[src/rtl/multdiv_pkg.sv]
// rtl/multdiv_pkg.sv - shared types and constants for the multiply/divide unit
//
// Purpose: FSM state encoding, iteration count, counter width and the
//          most-negative 32-bit integer used for the divide overflow case.
// Ports:   none (package).
package multdiv_pkg;

   typedef enum logic [2:0] {
      IDLE,
      MUL,
      DIV,
      FIX,
      DONE
   } state_t;

   localparam int ITERS = 32;
   localparam int CNT_W = 6;
   localparam logic [31:0] INT_MIN = 32'h80000000;

endpackage

[src/rtl/multdiv_if.sv]
// rtl/multdiv_if.sv - operand/result bus between execute stage and multdiv
//
// Purpose: groups the operand, start and result signals of the unit.
// Ports:   data_operandA/B, ctrl_MULT, ctrl_DIV (master -> slave);
//          data_result, data_exception, data_resultRDY (slave -> master).
interface multdiv_if #(
   parameter int WIDTH = 32
);

   logic [WIDTH-1:0] data_operandA;
   logic [WIDTH-1:0] data_operandB;
   logic             ctrl_MULT;
   logic             ctrl_DIV;
   logic [WIDTH-1:0] data_result;
   logic             data_exception;
   logic             data_resultRDY;

   modport master (
      output data_operandA, data_operandB, ctrl_MULT, ctrl_DIV,
      input  data_result, data_exception, data_resultRDY
   );

   modport slave (
      input  data_operandA, data_operandB, ctrl_MULT, ctrl_DIV,
      output data_result, data_exception, data_resultRDY
   );

endinterface

[src/rtl/multdiv_addsub.sv]
// rtl/multdiv_addsub.sv - shared add/subtract for Booth, divide and sign fix
//
// Purpose: sum = a + b when sub = 0, a - b when sub = 1.
// Ports:   a, b (W-bit operands), sub (select), sum (W-bit result).
module multdiv_addsub #(
   parameter int W = 33
) (
   input  logic [W-1:0] a,
   input  logic [W-1:0] b,
   input  logic         sub,
   output logic [W-1:0] sum
);

   // Two's complement subtract: invert b and inject the carry-in.
   assign sum = a + (sub ? ~b : b) + {{(W-1){1'b0}}, sub};

endmodule

[src/rtl/multdiv.sv]
// rtl/multdiv.sv - iterative signed multiply (Booth) / divide (non-restoring)
//
// Purpose: 32-step radix-2 Booth multiply and 32-step non-restoring divide on
//          magnitudes with a final sign fix. A start in any state restarts.
// Ports:   clock, reset (async, active-high);
//          bus (multdiv_if.slave): operands, ctrl_MULT/ctrl_DIV start pulses,
//          registered data_result/data_exception, data_resultRDY pulse.
module multdiv
   import multdiv_pkg::*;
#(
   parameter int WIDTH = 32
) (
   input  logic      clock,
   input  logic      reset,
   multdiv_if.slave  bus
);

   localparam int AW = WIDTH + 1;

   state_t           state, state_nxt;
   logic [CNT_W-1:0] cnt;
   logic [AW-1:0]    acc;        // Booth accumulator / partial remainder
   logic [AW-1:0]    m;          // multiplicand (sign-extended) or |divisor|
   logic [WIDTH-1:0] q;          // multiplier / quotient
   logic             q_m1;
   logic             neg;
   logic             ovf;
   logic [WIDTH-1:0] result_q;
   logic             exc_q;
   logic             rdy;

   logic             start, is_mul, div_zero, last;
   logic [WIDTH-1:0] abs_a, abs_b;
   logic [AW-1:0]    add_a, add_b, sum;
   logic             add_sub;
   logic [AW-1:0]    booth_acc, div_shift;
   logic [WIDTH-1:0] prod_hi, prod_lo;
   logic             mul_ovf;

   assign start    = bus.ctrl_MULT | bus.ctrl_DIV;
   assign is_mul   = bus.ctrl_MULT;
   assign div_zero = ~bus.ctrl_MULT & (bus.data_operandB == '0);
   assign last     = (cnt == CNT_W'(ITERS - 1));

   // INT_MIN maps onto itself, which read as unsigned is exactly 2^31.
   assign abs_a = bus.data_operandA[WIDTH-1] ? -bus.data_operandA : bus.data_operandA;
   assign abs_b = bus.data_operandB[WIDTH-1] ? -bus.data_operandB : bus.data_operandB;

   // Booth: only 01/10 pairs take the adder result; the shift is applied after.
   assign booth_acc = (q[0] ^ q_m1) ? sum : acc;
   assign prod_hi   = booth_acc[AW-1:1];
   assign prod_lo   = {booth_acc[0], q[WIDTH-1:1]};
   assign mul_ovf   = (prod_hi != {WIDTH{prod_lo[WIDTH-1]}});

   // Non-restoring: remainder and quotient shift left together.
   assign div_shift = {acc[WIDTH-1:0], q[WIDTH-1]};

   multdiv_addsub #(.W(AW)) u_addsub (
      .a   (add_a),
      .b   (add_b),
      .sub (add_sub),
      .sum (sum)
   );

   always_ff @(posedge clock or posedge reset) begin
      if (reset) state <= IDLE;
      else       state <= state_nxt;
   end

   always_comb begin
      state_nxt = state;
      case (state)
         IDLE:    state_nxt = IDLE;
         MUL:     state_nxt = last ? DONE : MUL;
         DIV:     state_nxt = last ? FIX : DIV;
         FIX:     state_nxt = DONE;
         DONE:    state_nxt = IDLE;
         default: state_nxt = IDLE;
      endcase
      if (start) begin
         if (is_mul)        state_nxt = MUL;
         else if (div_zero) state_nxt = DONE;
         else               state_nxt = DIV;
      end
   end

   always_comb begin
      add_a   = '0;
      add_b   = '0;
      add_sub = 1'b0;
      rdy     = 1'b0;
      case (state)
         MUL: begin
            add_a   = acc;
            add_b   = m;
            add_sub = q[0];
         end
         DIV: begin
            add_a   = div_shift;
            add_b   = m;
            add_sub = ~acc[AW-1];
         end
         FIX: begin
            add_a   = '0;
            add_b   = {1'b0, q};
            add_sub = 1'b1;
         end
         DONE:    rdy = 1'b1;
         default: ;
      endcase
   end

   always_ff @(posedge clock or posedge reset) begin
      if (reset) begin
         cnt      <= '0;
         acc      <= '0;
         m        <= '0;
         q        <= '0;
         q_m1     <= 1'b0;
         neg      <= 1'b0;
         ovf      <= 1'b0;
         result_q <= '0;
         exc_q    <= 1'b0;
      end else if (start) begin
         cnt  <= '0;
         acc  <= '0;
         q_m1 <= 1'b0;
         neg  <= bus.data_operandA[WIDTH-1] ^ bus.data_operandB[WIDTH-1];
         ovf  <= (bus.data_operandA == INT_MIN) && (bus.data_operandB == '1);
         if (is_mul) begin
            q <= bus.data_operandB;
            m <= {bus.data_operandA[WIDTH-1], bus.data_operandA};
         end else begin
            q <= abs_a;
            m <= {1'b0, abs_b};
         end
         if (div_zero) begin
            result_q <= '0;
            exc_q    <= 1'b1;
         end
      end else begin
         case (state)
            MUL: begin
               acc  <= {booth_acc[AW-1], booth_acc[AW-1:1]};
               q    <= prod_lo;
               q_m1 <= q[0];
               cnt  <= cnt + 1'b1;
               if (last) begin
                  result_q <= prod_lo;
                  exc_q    <= mul_ovf;
               end
            end
            DIV: begin
               acc <= sum;
               q   <= {q[WIDTH-2:0], ~sum[AW-1]};
               cnt <= cnt + 1'b1;
            end
            FIX: begin
               result_q <= neg ? sum[WIDTH-1:0] : q;
               exc_q    <= ovf;
            end
            default: ;
         endcase
      end
   end

   assign bus.data_result    = result_q;
   assign bus.data_exception = exc_q;
   assign bus.data_resultRDY = rdy;

endmodule

[src/flat_wrapper.sv]
// flat-port wrapper written by rule: the top's interface ports become plain ports
module multdiv_flat import multdiv_pkg::*;
#(
   parameter int WIDTH = 32
)
  (clock, reset, bus_data_operandA, bus_data_operandB, bus_ctrl_MULT, bus_ctrl_DIV, bus_data_result, bus_data_exception, bus_data_resultRDY);
  multdiv_if #(.WIDTH(WIDTH)) bus_i ();
  input  logic clock;
  input  logic reset;
  input wire logic [$bits(bus_i.data_operandA)-1:0] bus_data_operandA;
  input wire logic [$bits(bus_i.data_operandB)-1:0] bus_data_operandB;
  input wire logic [$bits(bus_i.ctrl_MULT)-1:0] bus_ctrl_MULT;
  input wire logic [$bits(bus_i.ctrl_DIV)-1:0] bus_ctrl_DIV;
  output wire logic [$bits(bus_i.data_result)-1:0] bus_data_result;
  output wire logic [$bits(bus_i.data_exception)-1:0] bus_data_exception;
  output wire logic [$bits(bus_i.data_resultRDY)-1:0] bus_data_resultRDY;
  assign bus_i.data_operandA = bus_data_operandA;
  assign bus_i.data_operandB = bus_data_operandB;
  assign bus_i.ctrl_MULT = bus_ctrl_MULT;
  assign bus_i.ctrl_DIV = bus_ctrl_DIV;
  assign bus_data_result = bus_i.data_result;
  assign bus_data_exception = bus_i.data_exception;
  assign bus_data_resultRDY = bus_i.data_resultRDY;
  multdiv #(.WIDTH(WIDTH)) u_core (.clock(clock), .reset(reset), .bus(bus_i));
endmodule
[config.mk]
export PLATFORM = ihp-sg13g2
export DESIGN_NAME = multdiv_flat
export DESIGN_NICKNAME = d
export VERILOG_FILES = /design/src/rtl/multdiv_pkg.sv /design/src/rtl/multdiv_if.sv /design/src/rtl/multdiv_addsub.sv /design/src/rtl/multdiv.sv /design/src/flat_wrapper.sv
export SDC_FILE = /design/constraint.sdc
export NUM_CORES = 1
export LEC_CHECK = 0
export ABC_AREA = 1
export ABC_CLOCK_PERIOD_IN_PS = 3800
export BUFFER_PORTS_ARGS = -buffer_cell sg13g2_buf_2
export CAP_MARGIN = 20
export CORE_UTILIZATION = 55
export CTS_CLUSTER_DIAMETER = 60
export DETAILED_ROUTE_END_ITERATION = 8
export PLACE_DENSITY = 0.84
export SLEW_MARGIN = 20
export SYNTH_ARGS = -nofsm -noshare
export SYNTH_HDL_FRONTEND = slang
export SYNTH_SLANG_ARGS = --single-unit
[constraint.sdc]
create_clock -name clock -period 3.8 [get_ports clock]
set_input_delay 0.76 -clock clock [delete_from_list [all_inputs] [get_ports clock]]
set_output_delay 0.76 -clock clock [all_outputs]
set_load 0.03 [all_outputs]
[ihp-sg13g2_excerpts/config.mk]
# From ihp-sg13g2/config.mk (excerpt)
# The design's config.mk overrides what is set with ?=.
export DONT_USE_CELLS += \
sg13g2_lgcp_1 \
sg13g2_sighold \
sg13g2_slgcp_1 \
sg13g2_dfrbp_2
export IO_PLACER_V ?= Metal2
export IO_PLACER_H ?= Metal3
export CORE_MARGIN ?= 17.5
export PLACE_DENSITY ?= 0.65
export MIN_ROUTING_LAYER    ?= Metal2
export MAX_ROUTING_LAYER    ?= Metal5
[ihp-sg13g2_excerpts/tech.lef]
# From ihp-sg13g2/lef/sg13g2_tech.lef (excerpt)
LAYER Metal1
  TYPE ROUTING ;
  DIRECTION HORIZONTAL ;
  PITCH 0.42 ;
  WIDTH 0.16 ;
END Metal1
LAYER Metal2
  TYPE ROUTING ;
  DIRECTION VERTICAL ;
  PITCH 0.48 ;
  WIDTH 0.20 ;
END Metal2
LAYER Metal3
  TYPE ROUTING ;
  DIRECTION HORIZONTAL ;
  PITCH 0.42 ;
  WIDTH 0.20 ;
END Metal3
LAYER Metal4
  TYPE ROUTING ;
  DIRECTION VERTICAL ;
  PITCH 0.48 ;
  WIDTH 0.20 ;
END Metal4
LAYER Metal5
  TYPE ROUTING ;
  DIRECTION HORIZONTAL ;
  PITCH 0.42 ;
  WIDTH 0.20 ;
END Metal5
# From ihp-sg13g2/lef/sg13g2_stdcell.lef (excerpt)
SITE CoreSite
  CLASS CORE ;
  SIZE 0.48 BY 3.78 ;
END CoreSite
[ihp-sg13g2_excerpts/setRC.tcl]
# From ihp-sg13g2/setRC.tcl (excerpt)
# kohm/um and pF/um, for estimates until the routed wires are extracted.
set_layer_rc -layer Metal2 -resistance 2.53519E-03 -capacitance 1.69121E-04
set_layer_rc -layer Metal3 -resistance 1.54329E-03 -capacitance 1.82832E-04
set_layer_rc -layer Metal4 -resistance 6.31424E-04 -capacitance 1.66454E-04
set_layer_rc -layer Metal5 -resistance 6.84051E-04 -capacitance 8.57431E-05
set_wire_rc -signal -resistance 2.07259E-03 -capacitance 1.73072E-04
set_wire_rc -clock -resistance 2.48603E-03 -capacitance 1.44812E-04
[ihp-sg13g2_excerpts/cells.lib]
/* An excerpt, not the whole library; the values are those that the flow read. Cells: for some kinds
   of gate, the type with the most instances after synthesis of the first run. It also covers part
   of the worst setup path after synthesis of the first run. Delay tables are given for some arcs of
   that path. Further tables are examples, with their first few index points only. Other cells,
   attributes and tables are omitted. */
/* ihp-sg13g2/lib/sg13g2_stdcell_typ_1p20V_25C.lib */
library (sg13g2_stdcell_typ_1p20V_25C) {
  delay_model : table_lookup;
  capacitive_load_unit (1,pf);
  leakage_power_unit : "1pW";
  time_unit : "1ns";
  voltage_unit : "1V";
  nom_temperature : 25;
  nom_voltage : 1.2;
  operating_conditions (sg13g2_stdcell_typ_1p20V_25C) {
    process : 1;
    temperature : 25;
    voltage : 1.2;
  }
  power_lut_template (POWER_7x7ds1) {
    variable_1 : input_transition_time;
    variable_2 : total_output_net_capacitance;
  }
  lu_table_template (TIMING_DELAY_7x7ds1) {
    variable_1 : input_net_transition;
    variable_2 : total_output_net_capacitance;
  }
  cell (sg13g2_a22oi_1) {
    area : 10.8486;
    cell_leakage_power : 138.865;
    pin (Y) {
      direction : "output";
      function : "!((A1*A2)+(B1*B2))";
      max_capacitance : 0.3;
      internal_power () {
        related_pin : "B2";
        rise_power (POWER_7x7ds1) {
          index_1 ("0.0186, 0.0966, 0.174");
          index_2 ("0.001, 0.0234");
          values ( \
            "0.00281697, 0.00308297", \
            "0.0025287, 0.00283682", \
            "0.00258575, 0.00281569" \
          );
        }
      }
    }
    pin (A1) {
      direction : "input";
      capacitance : 0.00310361;
    }
    pin (A2) {
      direction : "input";
      capacitance : 0.00309569;
    }
    pin (B1) {
      direction : "input";
      capacitance : 0.00303787;
    }
    pin (B2) {
      direction : "input";
      capacitance : 0.00301539;
    }
  }
  cell (sg13g2_inv_1) {
    area : 5.4432;
    pin (Y) {
      direction : "output";
      function : "!(A)";
      max_capacitance : 0.3;
      timing () {
        related_pin : "A";
        timing_sense : negative_unate;
        timing_type : combinational;
        cell_fall (TIMING_DELAY_7x7ds1) {
          index_1 ("0.0186, 0.0966, 0.174, 0.3294, 0.6408, 1.263, 2.5074");
          index_2 ("0.001, 0.0234, 0.039, 0.0648, 0.108, 0.18, 0.3");
          values ( \
            "0.0198838, 0.0721482, 0.106608, 0.163526, 0.258838, 0.417664, 0.68239", \
            "0.0396842, 0.11785, 0.155482, 0.21366, 0.309006, 0.467732, 0.732414", \
            "0.0504068, 0.151895, 0.196172, 0.259858, 0.357974, 0.517016, 0.781368", \
            "0.0639681, 0.20284, 0.259958, 0.33725, 0.447722, 0.613551, 0.87889", \
            "0.0825663, 0.278092, 0.355484, 0.457674, 0.59548, 0.788178, 1.07181", \
            "0.10692, 0.382434, 0.493138, 0.633677, 0.820791, 1.06594, 1.40599", \
            "0.138582, 0.518518, 0.678865, 0.883179, 1.1421, 1.4823, 1.92415" \
          );
        }
      }
    }
    pin (A) {
      direction : "input";
      capacitance : 0.00286745;
    }
  }
  cell (sg13g2_nand2_1) {
    area : 7.2576;
    cell_leakage_power : 81.2456;
    pin (Y) {
      direction : "output";
      function : "!(A*B)";
      max_capacitance : 0.3;
    }
    pin (A) {
      direction : "input";
      capacitance : 0.00288593;
    }
    pin (B) {
      direction : "input";
      capacitance : 0.00297812;
    }
  }
  cell (sg13g2_nand3b_1) {
    area : 12.7008;
    pin (Y) {
      direction : "output";
      function : "!(!A_N*B*C)";
      max_capacitance : 0.3;
      timing () {
        related_pin : "B";
        timing_sense : negative_unate;
        timing_type : combinational;
        cell_fall (TIMING_DELAY_7x7ds1) {
          index_1 ("0.0186, 0.0966, 0.174, 0.3294, 0.6408, 1.263, 2.5074");
          index_2 ("0.001, 0.0234, 0.039, 0.0648, 0.108, 0.18, 0.3");
          values ( \
            "0.0562315, 0.19242, 0.285745, 0.439816, 0.697499, 1.12695, 1.84265", \
            "0.0810279, 0.225939, 0.319727, 0.47418, 0.73225, 1.16213, 1.87851", \
            "0.0980159, 0.25704, 0.352557, 0.507577, 0.765987, 1.19567, 1.91296", \
            "0.121287, 0.31072, 0.413477, 0.572987, 0.832639, 1.26295, 1.97972", \
            "0.153734, 0.397579, 0.516569, 0.692803, 0.964421, 1.39853, 2.11516", \
            "0.200712, 0.527741, 0.677613, 0.888549, 1.195, 1.65775, 2.38904", \
            "0.271947, 0.712413, 0.913553, 1.18291, 1.56147, 2.09513, 2.89043" \
          );
        }
      }
    }
    pin (A_N) {
      direction : "input";
      capacitance : 0.00222256;
    }
    pin (B) {
      direction : "input";
      capacitance : 0.00297309;
    }
    pin (C) {
      direction : "input";
      capacitance : 0.00298984;
    }
  }
  cell (sg13g2_nor2_2) {
    area : 10.8864;
    pin (Y) {
      direction : "output";
      function : "!(A+B)";
      max_capacitance : 0.3;
      timing () {
        related_pin : "B";
        timing_sense : negative_unate;
        timing_type : combinational;
        cell_rise (TIMING_DELAY_7x7ds1) {
          index_1 ("0.0186, 0.0966, 0.174, 0.3294, 0.6408, 1.263, 2.5074");
          index_2 ("0.001, 0.0234, 0.039, 0.0648, 0.108, 0.18, 0.3");
          values ( \
            "0.0310609, 0.0993172, 0.144975, 0.219761, 0.344584, 0.552478, 0.899323", \
            "0.0515849, 0.133242, 0.179925, 0.255235, 0.380412, 0.588677, 0.935714", \
            "0.062146, 0.161613, 0.212425, 0.289809, 0.415365, 0.623506, 0.970105", \
            "0.0767924, 0.204997, 0.266687, 0.354271, 0.486423, 0.696637, 1.04305", \
            "0.0960221, 0.26652, 0.346924, 0.456857, 0.612191, 0.839146, 1.19266", \
            "0.121341, 0.34647, 0.454533, 0.599503, 0.797765, 1.07213, 1.46405", \
            "0.153764, 0.45101, 0.594452, 0.790402, 1.05603, 1.41106, 1.90204" \
          );
        }
      }
    }
    pin (A) {
      direction : "input";
      capacitance : 0.00580332;
    }
    pin (B) {
      direction : "input";
      capacitance : 0.00560432;
    }
  }
  cell (sg13g2_o21ai_1) {
    area : 9.072;
    cell_leakage_power : 126.64;
    pin (Y) {
      direction : "output";
      function : "!((A1+A2)*B1)";
      max_capacitance : 0.3;
    }
    pin (A1) {
      direction : "input";
      capacitance : 0.00337155;
    }
    pin (A2) {
      direction : "input";
      capacitance : 0.0033406;
    }
    pin (B1) {
      direction : "input";
      capacitance : 0.00320963;
    }
  }
}
## Word-level counts from Yosys, hierarchy flattened

Cells that the tools add are included.

- Bitwise logic cells: 8
- Reductions and logical operators: 8
- Equal/unequal tests: 10
- Add/sub/neg operators: 5
- Mux-type cells: 33

Operators by type and width:

| operator | number |
|---|---|
| two-way mux 32 bit | 8 |
| case mux 33 bit (2 select lines) | 3 |
| two-way mux 33 bit | 4 |
| case mux 32 bit (2 select lines) | 2 |
| equality test 32 bit, second input constant | 2 |
| negation 32 bit | 2 |
| adder 33 x 1 -> 33 bit | 1 |
| adder 33 bit | 1 |
| inverter 33 bit | 1 |
| zero test 32 bit | 1 |
| != test 32 bit | 1 |
| two-way mux 3 bit | 4 |
| two-way mux 6 bit | 2 |
| case mux 3 bit (3 select lines) | 1 |
| two-way mux 1 bit | 7 |
| adder 6 x 1 -> 6 bit, second input constant | 1 |
| equality test 3 x 2 -> 1 bit, second input constant | 2 |
| equality test 6 x 5 -> 1 bit, second input constant | 1 |
| nonzero test 3 bit | 2 |
| nonzero test 2 bit | 2 |
| equality test 3 x 1 -> 1 bit, second input constant | 1 |
| equality test 3 bit, second input constant | 1 |
| != test 3 x 1 -> 1 bit, second input constant | 1 |
| inverter 1 bit | 3 |
| 9 further kinds | 10 |

- Bits of input ports: 68
- Word-level logic and storage cells: 74
- Output and inout port bits: 34
- Register bits: 143

## Longest topological paths before layout

Gate-level depths: netlist of the first run.

- Depth after elaboration: 12
- Depth in mapped cells: 49
- Depth with buffers taken out: 48

## Cells and area by module

A second synthesis of the first run with hierarchy kept.

- Cells, all modules: 1761
- Area total of the unflattened synthesis: 21271.5 µm²

Modules (own cells, without submodules):

| module | times used | sequential area each (µm²) | area an instance (µm²) | cells each |
|---|---|---|---|---|
| multdiv | 1 | 7005.4 | 18067.3 | 1403 |
| multdiv_addsub | 1 | 0.0 | 3204.2 | 358 |

## Worst setup path before layout of the first run

No wires, ideal clock.

- Path type: input-to-reg
- From: input bus_data_operandB[2]
- To: register u_core.result_q[31] (netlist: u_core.bus.data_result[31])
- Data arrival time: 3310 ps
- Library setup time: 117 ps
- Slack: 372 ps
- Stages on the path: 37
- Path buffers: 0
- Cells stage by stage: nor3_2 -> nand2b_2 -> nor3_2 -> nand3b_1 -> nand2b_1 -> nor2_2 -> inv_2 -> nor3_2 -> nand2b_2 -> nor2_2 -> inv_1 -> nor2_2 -> inv_1 -> nor3_2 -> nand2b_2 -> nor2_2 -> inv_1 -> nor2_2 -> inv_1 -> nor3_2 -> nand2_2 -> nor2_2 -> inv_1 -> nor2_2 -> inv_1 -> nor3_2 -> nand2b_2 -> nor2_2 -> inv_1 -> nor4_2 -> nand2_2 -> nand2_1 -> nand2_2 -> nor2_2 -> inv_2 -> nor3_1 -> a21o_1

RTL lines:

| item | line | text |
|---|---|---|
| from (decl) | flat_wrapper.sv:11 | `input wire logic [$bits(bus_i.data_operandB)-1:0] bus_data_operandB;` |
| to (signal assigned) | multdiv.sv:149 | `result_q <= prod_lo;` |
| to (signal assigned) | multdiv.sv:159 | `result_q <= neg ? sum[WIDTH-1:0] : q;` |
| to (decl) | multdiv.sv:28 | `logic [WIDTH-1:0] result_q;` |

## Final worst setup path of the first run

- From: input bus_data_operandB[2]
- To: register u_core.m[7]

- Cells in the longest elaborated chain, start to end: 3

Ends and longest elaborated chain:

| item | line | text |
|---|---|---|
| negation 32 bit | multdiv.sv:47 | `assign abs_b = bus.data_operandB[WIDTH-1] ? -bus.data_operandB : bus.data_operandB;` |
| two-way mux 32 bit | multdiv.sv:47 |  |
| two-way mux 33 bit | multdiv.sv:130 | `if (is_mul) begin` |
| to (signal assigned) | multdiv.sv:132 | `m <= {bus.data_operandA[WIDTH-1], bus.data_operandA};` |
| to (signal assigned) | multdiv.sv:135 | `m <= {1'b0, abs_b};` |
| to (decl) | multdiv.sv:23 | `logic [AW-1:0] m;` |

Every way passes these cells.
A chain may end at the register's enable or synchronous reset.

## Cells and area after synthesis of the first run, for the excerpt's cell types

Instances and area:

| library cell | number | area of all instances (µm²) |
|---|---|---|
| nand2_1 | 178 | 1291.9 |
| a22oi_1 | 176 | 1909.4 |
| o21ai_1 | 166 | 1506.0 |
| inv_1 | 162 | 881.8 |
| nor2_2 | 30 | 326.6 |
| nand3b_1 | 26 | 330.2 |
| other types (30) | 882 | 14518.8 |
| all cells | 1620 | 20764.6 |

## Slew, load and delay along the worst setup path after synthesis of the first run

No wires, ideal clock.

- Path type: input-to-reg
- Input arrival: 0.7600 ns

Arcs:

| library cell | arc | edges | slew at the input (ns) | fanout | load (pF) | arc delay (ns) |
|---|---|---|---|---|---|---|
| nor3_2 | A -> Y | fall -> rise | 0.0000 | 2 | 0.0087 | 0.0982 |
| nand2b_2 | B -> Y | rise -> fall | 0.0894 | 3 | 0.0114 | 0.0738 |
| nor3_2 | C -> Y | fall -> rise | 0.0580 | 3 | 0.0091 | 0.0950 |
| nand3b_1 | B -> Y | rise -> fall | 0.0978 | 2 | 0.0051 | 0.1076 |
| nand2b_1 | A_N -> Y | fall -> fall | 0.0762 | 2 | 0.0083 | 0.1179 |
| nor2_2 | B -> Y | fall -> rise | 0.0645 | 2 | 0.0088 | 0.0696 |
| inv_2 | A -> Y | rise -> fall | 0.0614 | 2 | 0.0086 | 0.0382 |
| nor3_2 | C -> Y | fall -> rise | 0.0266 | 2 | 0.0087 | 0.0836 |
| nand2b_2 | B -> Y | rise -> fall | 0.0912 | 2 | 0.0083 | 0.0663 |
| nor2_2 | B -> Y | fall -> rise | 0.0500 | 2 | 0.0059 | 0.0555 |
| inv_1 | A -> Y | rise -> fall | 0.0480 | 1 | 0.0055 | 0.0397 |
| nor2_2 | B -> Y | fall -> rise | 0.0287 | 2 | 0.0059 | 0.0491 |
| [... 13 more ...] | n/a | n/a | n/a | n/a | n/a | n/a |
| nor3_2 | C -> Y | fall -> rise | 0.0369 | 2 | 0.0087 | 0.0868 |
| nand2b_2 | B -> Y | rise -> fall | 0.0926 | 2 | 0.0083 | 0.0667 |
| nor2_2 | B -> Y | fall -> rise | 0.0503 | 2 | 0.0059 | 0.0556 |
| inv_1 | A -> Y | rise -> fall | 0.0480 | 2 | 0.0085 | 0.0481 |
| nor4_2 | D -> Y | fall -> rise | 0.0375 | 2 | 0.0086 | 0.1143 |
| nand2_2 | A -> Y | rise -> fall | 0.1343 | 2 | 0.0056 | 0.0677 |
| nand2_1 | A -> Y | fall -> rise | 0.0490 | 1 | 0.0057 | 0.0461 |
| nand2_2 | A -> Y | rise -> fall | 0.0415 | 4 | 0.0174 | 0.0722 |
| nor2_2 | B -> Y | fall -> rise | 0.0678 | 4 | 0.0263 | 0.1293 |
| inv_2 | A -> Y | rise -> fall | 0.1287 | 3 | 0.0094 | 0.0550 |
| nor3_1 | A -> Y | fall -> rise | 0.0386 | 1 | 0.0027 | 0.0984 |
| a21o_1 | B1 -> X | rise -> rise | 0.0771 | 1 | 0.0014 | 0.0797 |

- Data arrival time: 3.3101 ns
- Data required time: 3.6826 ns
- Slack: 0.3725 ns

==> results.md, run 1 <==
- Input/output buffers: 101
- Last weighted congestion value of the routability-driven placer: 0.556
- MaxCap Viol Count: 0
- Pins over their fanout limit: 1
- Clock tree root buffer cell: buf_8
- Global-route wire length before repair: 80.2 mm
- Hold crit path type: reg -> reg
- Starting DRC count in detailed routing: 1315
- Syn_nets: 1688
- Measured slew at the worst slew-check pin: about 0.48 ns
- Final net count: 1977
- Antenna-violating nets left: 0
- Category of the most critical setup path: in -> reg
- Drc violations: 0
- Mean cell area of the mapped netlist: 12.8 um2
- Post-synthesis register bit count: 143
- Kind of launch point of the worst setup path: primary input
- Final critical delay including setup and external delays: 3.87 ns
- Total non-filler cell area in the finished layout: 0.0244 mm2
- Tap Cells: 0
- Setup repair after global routing missed its margin: yes
- Largest cells by area after synthesis: dfrbpq_1, a22oi_1, o21ai_1
- Horiz. Die Dim: approximately 230 um
- R2r setup slk: 0.19 ns
- Router iterations before antenna repair: 7
- Post-synth design cell area: 0.0208 mm2
- Worst-case setup slack after placement: -0.225 ns
- Length of routed wiring on Metal2: 25.0 mm
- Average via count per standard cell: approximately 6.9
- Chip height: 229 um
- Highest layer used for signal routing: Metal5
- Number of rows in the core area: 51
- Deepest level of the CTS H-tree: 5
- Antenna violations before repair: 0
- Worst endpoint data arrival time: 4.11 ns
- DIE AREA: 0.0526 mm2
- Power density normalized to cell area: between 200 and 250 mW/mm2
- Max Clock Skew: about 0.011 ns
- Leak Pwr: 0.987 uW
- Share of the yosys chip area belonging to registers: 0.337
- Half-perimeter wire length of the detailed placement result: slightly above 40 mm
- Core outline area: 0.0374 mm2
- Post-synthesis to final-layout area growth: 17.3%
- CTS clock-pin slew for the worst setup and hold paths: about 0.020 ns
- Most frequent cell after synthesis: nand2_1
- Cell mode on critical path: buf_1
- Fin. Hold Viols: 0
- Yosys synthesis warning count: 1
- Placed Area: between 0.02 and 0.025 mm2
- Proportion of netlist area held by the largest area contributor: 0.337
- Cell types with the highest counts after synthesis: nand2_1, a22oi_1, o21ai_1, inv_1, dfrbpq_1
- Crit path max fanout: 2
- Total setup violations reported at the end of the flow: 7
- Via count of the first global-routing pass: 11.9k
- Number of antenna repair diodes: 0
- Cell variety after synth: 36
- Worst endpoint required time: 4.04 ns
- Status: finished, violations left
- Routed wl Metal4: 5.04 mm
- Utilization after layout: 0.652
- Slew Limit Fails: 0
- Clock sinks: around 140
- Via count: between 10k and 15k
- WL Metal3: 24.0 mm
- Aggregate routed wire length: 54.3 mm
- Longest Clk Path Bufs: 3
- Total global routing track utilization: 0.130
- Largest stage delay, worst path: 0.12 ns
- Overall overflow remaining after global route: 0
- Period Utilization, post-route: 1.02
- Violated checks: fanout limit, setup timing
- Crit-path slowest cell: nor3_2
- Most area-hungry cell type in the Yosys netlist: dfrbpq_1
- Gate count after technology mapping: 1620
- Fmax: 258 MHz
- Effective utilization at floorplan: 0.556
- Largest net degree at the start of global routing: 17
- Clock insertion delay at the later pin of the skew report: around 0.38 ns
- Main synth FF type: dfrbpq_1
- Largest voltage drop on the vdd net: around 5.3 mV
- Wirelength per Cell: 28.2 um
- Count of pins on the block boundary: 102
- CTS tree: built
- Post-route setup TNS: -0.222 ns
- Total clock buffers created by CTS: 49
- Crit. End Element: flop
- Number of buffers added to fix hold violations after cts: 0
- Crit path setup slack, layout: -0.0701 ns
- Layout cell share with drive strength beyond 1: 0.165
- Overall power: 5460 uW
- Worst rel slew slack: 0.810
## what timing repair did
action	CTS	global route
gates resized for setup	0	33
setup buffers	0	69
endpoints found under the setup margin	0	37
## final cells by class
cell class / instances / area, um2
clock buffer: 49 / 1500
fill: 1831 / 13000
timing repair buffer: 342 / 2880
clock inverter: 15 / 81.6
inverter: 184 / 1060
sequential: 143 / 7010
multi-input combinational: 1189 / 11800
## cells in the final DEF, fill, tap and decap left out, drive strengths merged, types with 17 or more instances in the layout
cell	instances
nor2	110
nand3b	26
buf	391
o21ai	166
inv	199
xor2	28
a221oi	18
nand3	61
a21oi	133
nand2	237
and2	17
xnor2	71
a21o	23
a22oi	176
nand2b	45
dfrbpq	143
nor2b	39
## per-stage QoR
stage,std cells,hold WS (ns)
finish,1922,0.291
CTS,1853,0.291
floorplan,1620,0.265
detailed placement,1789,0.279
global placement,1789,0.274
global route,1922,0.310
## cell families after synthesis
kind of cell | count (synthesis) | synth area share
AOI/OAI and AO/OA | 516 | 0.250
xor gates and xnor gates | 99 | 0.0692
and+or+nand+nor | 574 | 0.248
DFF | 143 | 0.337
buffers and inverters | 288 | 0.0959
## flip-flops by register name, summed over array words and instances, names as in the netlist, 3 cells and up
name,flops
u_core.q,32
u_core.m,33
u_core.bus.data_result,32
u_core.cnt,6
u_core.acc,33
u_core.state,3
## worst max-delay path, delay by kind of cell
family          cells  cell delay (ns)
compound gates      2             0.17
xor+xnor            1             0.10
buf+inv            39             2.72
simple gates        3             0.31
## worst paths after layout
kind | start | to | depth (start not counted)
worst max-delay path | bus_data_operandB[2] | u_core.m[7] | 45
worst min-delay path | u_core.bus.data_result[9] | u_core.bus.data_result[9] | 2
worst max register to register | u_core.state[0] | u_core.bus.data_exception | 43
worst min register to register | u_core.bus.data_result[9] | u_core.bus.data_result[9] | 2
max in group asynchronous | reset | u_core.bus.data_result[13] | 6
min in group asynchronous | reset | u_core.m[24] | 2
## layer usage
layer | vias up | global-route usage
Metal5 | - | 0
Metal3 | 909 | 0.210
Metal2 | 6028 | 0.315
Metal4 | 29 | 0.00456
Metal1 | 6231 | -
## where the power goes
group          internal [uW]  switching [uW]
clock                   1260             577
sequential              2250             109
combinational            446             813
total                   3960            1500
(Power assumes the default switching activity.)
==> run 2, diff against run 1 <==
--- a/config.mk
+++ b/config.mk
@@ -13,6 +13,7 @@
 export CTS_CLUSTER_DIAMETER = 60
 export DETAILED_ROUTE_END_ITERATION = 8
 export PLACE_DENSITY = 0.84
+export REMOVE_ABC_BUFFERS = 1
 export SLEW_MARGIN = 20
 export SYNTH_ARGS = -nofsm -noshare
 export SYNTH_HDL_FRONTEND = slang
==> results.md, run 2 (synthesis gave the netlist of run 1 again) <==
- Status: finished, violations left
- Violated checks: fanout limit, setup timing
- CTS clock-pin slew for the worst setup and hold paths: 0.03 ns
- Overall overflow remaining after global route: 0
- Total global routing track utilization: 0.132
- Combined area of the multi-input logic cells: 0.0118 mm2
- Aggregate routed wire length: 54.3 mm
- Antenna violations before repair: 0
- Drc violations: 0
- Measured slew at the worst slew-check pin: 0.445 ns
- Starting DRC count in detailed routing: 1236
- Min-delay src: u_core.bus.data_result[4]
- Pins over their fanout limit: 1
- Total non-filler cell area in the finished layout: 0.0245 mm2
- End of the worst hold path: u_core.bus.data_result[4]
- Number of antenna repair diodes: 0
- Router iterations before antenna repair: 5
- Effective utilization at floorplan: 0.556
- Period Utilization, post-route: 1.00
- Input/output buffers: 101
- Crit-path slowest cell: nor3_2
- Instance count along the most critical hold path: 2
- Fin. Hold Viols: 0
- Final net count: 1989
- Wirelength per Cell: around 28 um
- Final critical delay including setup and external delays: 3.81 ns
- Clock sinks: between 100 and 150
- Setup repair after global routing missed its margin: yes
- R2r setup slk: approximately 0.24 ns
- Worst r2r dst: u_core.bus.data_exception
- Largest voltage drop on the vdd net: ~6.0 mV
- Worst rel slew slack: 0.823
- Leak Pwr: slightly below 1 uW
- Crit path max fanout: 3
- Deepest level of the CTS H-tree: 5
- Crit path setup slack, layout: -0.0124 ns
- Start of the worst register-to-register path: u_core.state[2]
- Via count of the first global-routing pass: 12.0k
- Worst endpoint data arrival time: 4.05 ns
- Longest Clk Path Bufs: 3
- Via count: 13.2k
- Half-perimeter wire length of the detailed placement result: 41.5 mm
- Fillers: 1847
- Power density normalized to cell area: 222 mW/mm2
- CTS tree: built
- Slew Limit Fails: 0
- Average via count per standard cell: 6.82
- Crit. End Element: flop
- Total clock buffers created by CTS: 49
- DIE AREA: 0.0526 mm2
- MaxCap Viol Count: 0
- Hold crit path type: reg -> reg
- Worst endpoint required time: a little over 4 ns
- Layout cell share with drive strength beyond 1: 0.166
- Antenna-violating nets left: 0
- Horiz. Die Dim: 229 um
- Utilization after layout: 0.656
- Worst-case setup slack after placement: -0.199 ns
- Most frequent standard cell in the layout excluding fill and tap cells: buf_1
- Sequential cell area: 0.00701 mm2
- Last weighted congestion value of the routability-driven placer: 0.513
- Largest stage delay, worst path: about 0.15 ns
- Core outline area: 0.0374 mm2
- Chip height: 229 um
- Clock insertion delay at the later pin of the skew report: 0.38 ns
- Cell mode on critical path: buf_1
- Clock tree root buffer cell: buf_8
- Max Clock Skew: 0.0104 ns
- Number of rows in the core area: 51
- Largest net degree at the start of global routing: 17
- Count of pins on the block boundary: 102
- Tap Cells: 0
- Number of cells traversed by the worst register-to-register path: between 40 and 50
- Fmax: 262 MHz
- Category of the most critical setup path: in -> reg
- Global-route wire length before repair: slightly above 80 mm
- Total setup violations reported at the end of the flow: 1
- Post-synthesis to final-layout area growth: 18.0%
- Kind of launch point of the worst setup path: primary input
- Placed Area: 0.0222 mm2
- Most frequent cells in the layout: buf_1, a22oi_1, inv_1
- Largest registers: u_core.acc x33, u_core.m x33
[run 2: worst max-delay path: cells and delay by family]
family	cells	cell delay (ns)
xor gates and xnor gates	1	0.12
and+or+nand+nor	15	1.39
buffers and inverters	26	1.70
AOI/OAI and AO/OA	1	0.09
[run 2: power breakdown]
part	switching, uW	internal, uW	total (uW)
logic	797	448	1250
registers	104	2250	2360
clock network	584	1260	1840
[run 2: through the flow]
stage,hold WS [ns],TNS (ns),cells,total power [uW]
final,0.290,-0.0124,1934,5450
after global routing,0.299,-1.44,1934,5640
after CTS,0.288,0,1863,5390
after detailed placement,0.280,-5.54,1799,3550
after global placement,0.274,-1.78,1799,3500
after floorplan,0.265,-42.67,1516,3180
[run 2: layer usage]
| metal | global-route usage | vias up | wire [um] |
|---|---|---|---|
| Metal4 | 0.00780 | 17 | 5530 |
| Metal5 | 0 | - | 110 |
| Metal1 | - | 6264 | - |
| Metal3 | 0.200 | 866 | 22900 |
| Metal2 | 0.333 | 6036 | 25700 |
[run 2: area by class of cell]
cell class | count | share of cell area
multi-input combinational | 1189 | 0.483
sequential | 143 | 0.286
timing repair buffer | 354 | 0.123
clock buffer | 49 | 0.0614
inverter | 184 | 0.0434
clock inverter | 15 | 0.00333
[run 2: worst max-delay path by stage]
stage                                     from                         end  slack (ns)  cells past startpoint
after floorplan                  bus_ctrl_MULT                 u_core.q[6]       -1.15                      9
after global placement    bus_data_operandB[2]  u_core.bus.data_result[23]       -0.09                     39
after detailed placement  bus_data_operandB[2]  u_core.bus.data_result[24]       -0.20                     39
after CTS                 bus_data_operandB[2]   u_core.bus.data_result[7]        0.18                     39
after global routing      bus_data_operandB[2]                u_core.m[21]       -0.23                     43
final                     bus_data_operandB[2]                u_core.m[20]       -0.01                     43
[run 2: timing repair]
action / CTS / global route
gates resized for setup: 0 / 39
hold buffers: 0 / 0
setup buffers: 0 / 72
setup endpoints to repair: 0 / 36
==> run 3, diff against run 2 <==
--- a/config.mk
+++ b/config.mk
@@ -12,6 +12,7 @@
 export CORE_UTILIZATION = 55
 export CTS_CLUSTER_DIAMETER = 60
 export DETAILED_ROUTE_END_ITERATION = 8
+export GPL_TIMING_DRIVEN = 0
 export PLACE_DENSITY = 0.84
 export REMOVE_ABC_BUFFERS = 1
 export SLEW_MARGIN = 20
==> results.md, run 3 (synthesis gave the netlist of run 1 again) <==
- Total clock buffers created by CTS: between 40 and 50
- Utilization after layout: 0.677
- Violated checks: fanout limit, setup timing
- Total global routing track utilization: 0.167
- Wirelength per Cell: 33.6 um
- Status: finished, violations left
- Fin. Hold Viols: 0
- Period Utilization, post-route: 1.23
- Via count: 15.0k
- Min-delay src: u_core.cnt[2]
- Global-route wire length before repair: 101 mm
- Clock insertion delay at the later pin of the skew report: 0.38 ns
- Input/output buffers: 101
- Worst-case setup slack after placement: -1.18 ns
- Power density normalized to cell area: 220 mW/mm2
- Max Clock Skew: 0.00839 ns
- Drc violations: 0
- Most frequent cells in the layout: buf_1, a22oi_1, inv_1
- Crit. End Element: flop
- First element of the critical path: bus_data_operandB[1]
- Count of pins on the block boundary: just over 100
- Largest stage delay, worst path: roughly 0.16 ns
- Fillers: 1711
- Crit-path slowest cell: nand3b_1
- Kind of launch point of the worst setup path: primary input
- Crit path max fanout: 5
- Total setup violations reported at the end of the flow: 39
- Slew Limit Fails: 0
- Core outline area: around 0.037 mm2
- Crit path setup slack, layout: -0.867 ns
- Chip height: 229 um
- Setup repair after global routing missed its margin: yes
- Layout cell share with drive strength beyond 1: 0.165
- Clock sinks: 143
- Largest registers: u_core.acc x33, u_core.m x33
- Worst endpoint required time: 4.03 ns
- Worst endpoint data arrival time: slightly below 5 ns
- Most frequent standard cell in the layout excluding fill and tap cells: buf_1
- Measured slew at the worst slew-check pin: 0.462 ns
- Half-perimeter wire length of the detailed placement result: 45.4 mm
- Post-placement cell count: about 1.8k
- Total non-filler cell area in the finished layout: 0.0253 mm2
- Leak Pwr: 0.948 uW
- Deepest level of the CTS H-tree: 5
- Router iterations before antenna repair: 5
- Number of antenna repair diodes: 0
- Largest voltage drop on the vdd net: 10.5 mV
- Largest net degree at the start of global routing: 17
- Worst rel slew slack: 0.816
- Final net count: 2099
- Tap Cells: 0
- Overall overflow remaining after global route: 0
- Worst hold margin: 0.288 ns
- Final critical delay including setup and external delays: 4.67 ns
- Number of buffers added to fix hold violations after cts: 0
- Number of rows in the core area: 51
- CTS clock-pin slew for the worst setup and hold paths: 0.03 ns
- Clock tree root buffer cell: buf_8
- Cell mode on critical path: buf_1
- Antenna-violating nets left: 0
- Horiz. Die Dim: 229 um
- Effective utilization at floorplan: 0.556
- DIE AREA: 0.0526 mm2
- WL Metal3: 27.6 mm
- Pins over their fanout limit: 1
- CTS tree: built
- Routed wl Metal4: 12.9 mm
- Hold crit path type: reg -> reg
- Antenna violations before repair: 0
- Aggregate routed wire length: 68.6 mm
- Post-synthesis to final-layout area growth: 21.9%
- Starting DRC count in detailed routing: 1961
- MaxCap Viol Count: 0
- Placed Area: 0.0221 mm2
- Last weighted congestion value of the routability-driven placer: just over 0.5
- Via count of the first global-routing pass: between 10k and 15k
- Start of the worst register-to-register path: u_core.acc[32]
- Category of the most critical setup path: in -> reg
- Average via count per standard cell: ~7.4
- Fmax: 214 MHz
- Longest Clk Path Bufs: 3
- Length of routed wiring on Metal2: 27.4 mm
- Final cell count without fillers: 2044
-- run 3: worst paths after layout --
path / endpoint / slack (ns) / depth (start not counted)
min reg2reg: u_core.cnt[2] / 0.29 / 2
max in group asynchronous: u_core.bus.data_result[23] / 2.13 / 7
max reg2reg: u_core.bus.data_exception / -0.19 / 46
max: u_core.m[8] / -0.87 / 56
min in group asynchronous: u_core.m[32] / 0.96 / 4
min: u_core.cnt[2] / 0.29 / 2
-- run 3: power by group --
part | internal (uW) | total, uW | switching, uW
clock | 1260 | 1870 | 606
sequential | 2250 | 2360 | 109
combinational | 468 | 1350 | 886
-- run 3: metrics by stage --
step | TNS, ns | power [uW]
global route | -22.51 | 5740
detailed placement | -30.36 | 3550
finish | -15.31 | 5580
global placement | -356.80 | 3490
CTS | -0.978 | 5410
floorplan | -42.67 | 3180
-- run 3: what timing repair did --
| item | in CTS | in global routing |
|---|---|---|
| gates resized for setup | 43 | 42 |
| pin swaps | 8 | 15 |
| setup buffers | 170 | 52 |
| setup endpoints to repair | 45 | 60 |
-- run 3: routing by layer --
| metal | share of wire | track usage |
|---|---|---|
| Metal5 | 0.012 | 0 |
| Metal4 | 0.19 | 0.0490 |
| Metal3 | 0.40 | 0.247 |
| Metal2 | 0.40 | 0.394 |
-- run 3: worst max-delay path, delay by kind of cell --
kind	cells	cell delay, ns
buffers and inverters	49	3.35
AND/OR/NAND/NOR	5	0.55
AO/OA/AOI/OAI	1	0.12
XOR/XNOR	1	0.08
-- run 3: area by class of cell --
type,count,area [um2],area share
multi-input cells,1189,11800,0.468
flip-flops and latches,143,7010,0.277
repair buffers,464,3830,0.151
clock buffers,49,1500,0.0594
inverters,184,1060,0.0417
clock inverters,15,81.6,0.00322
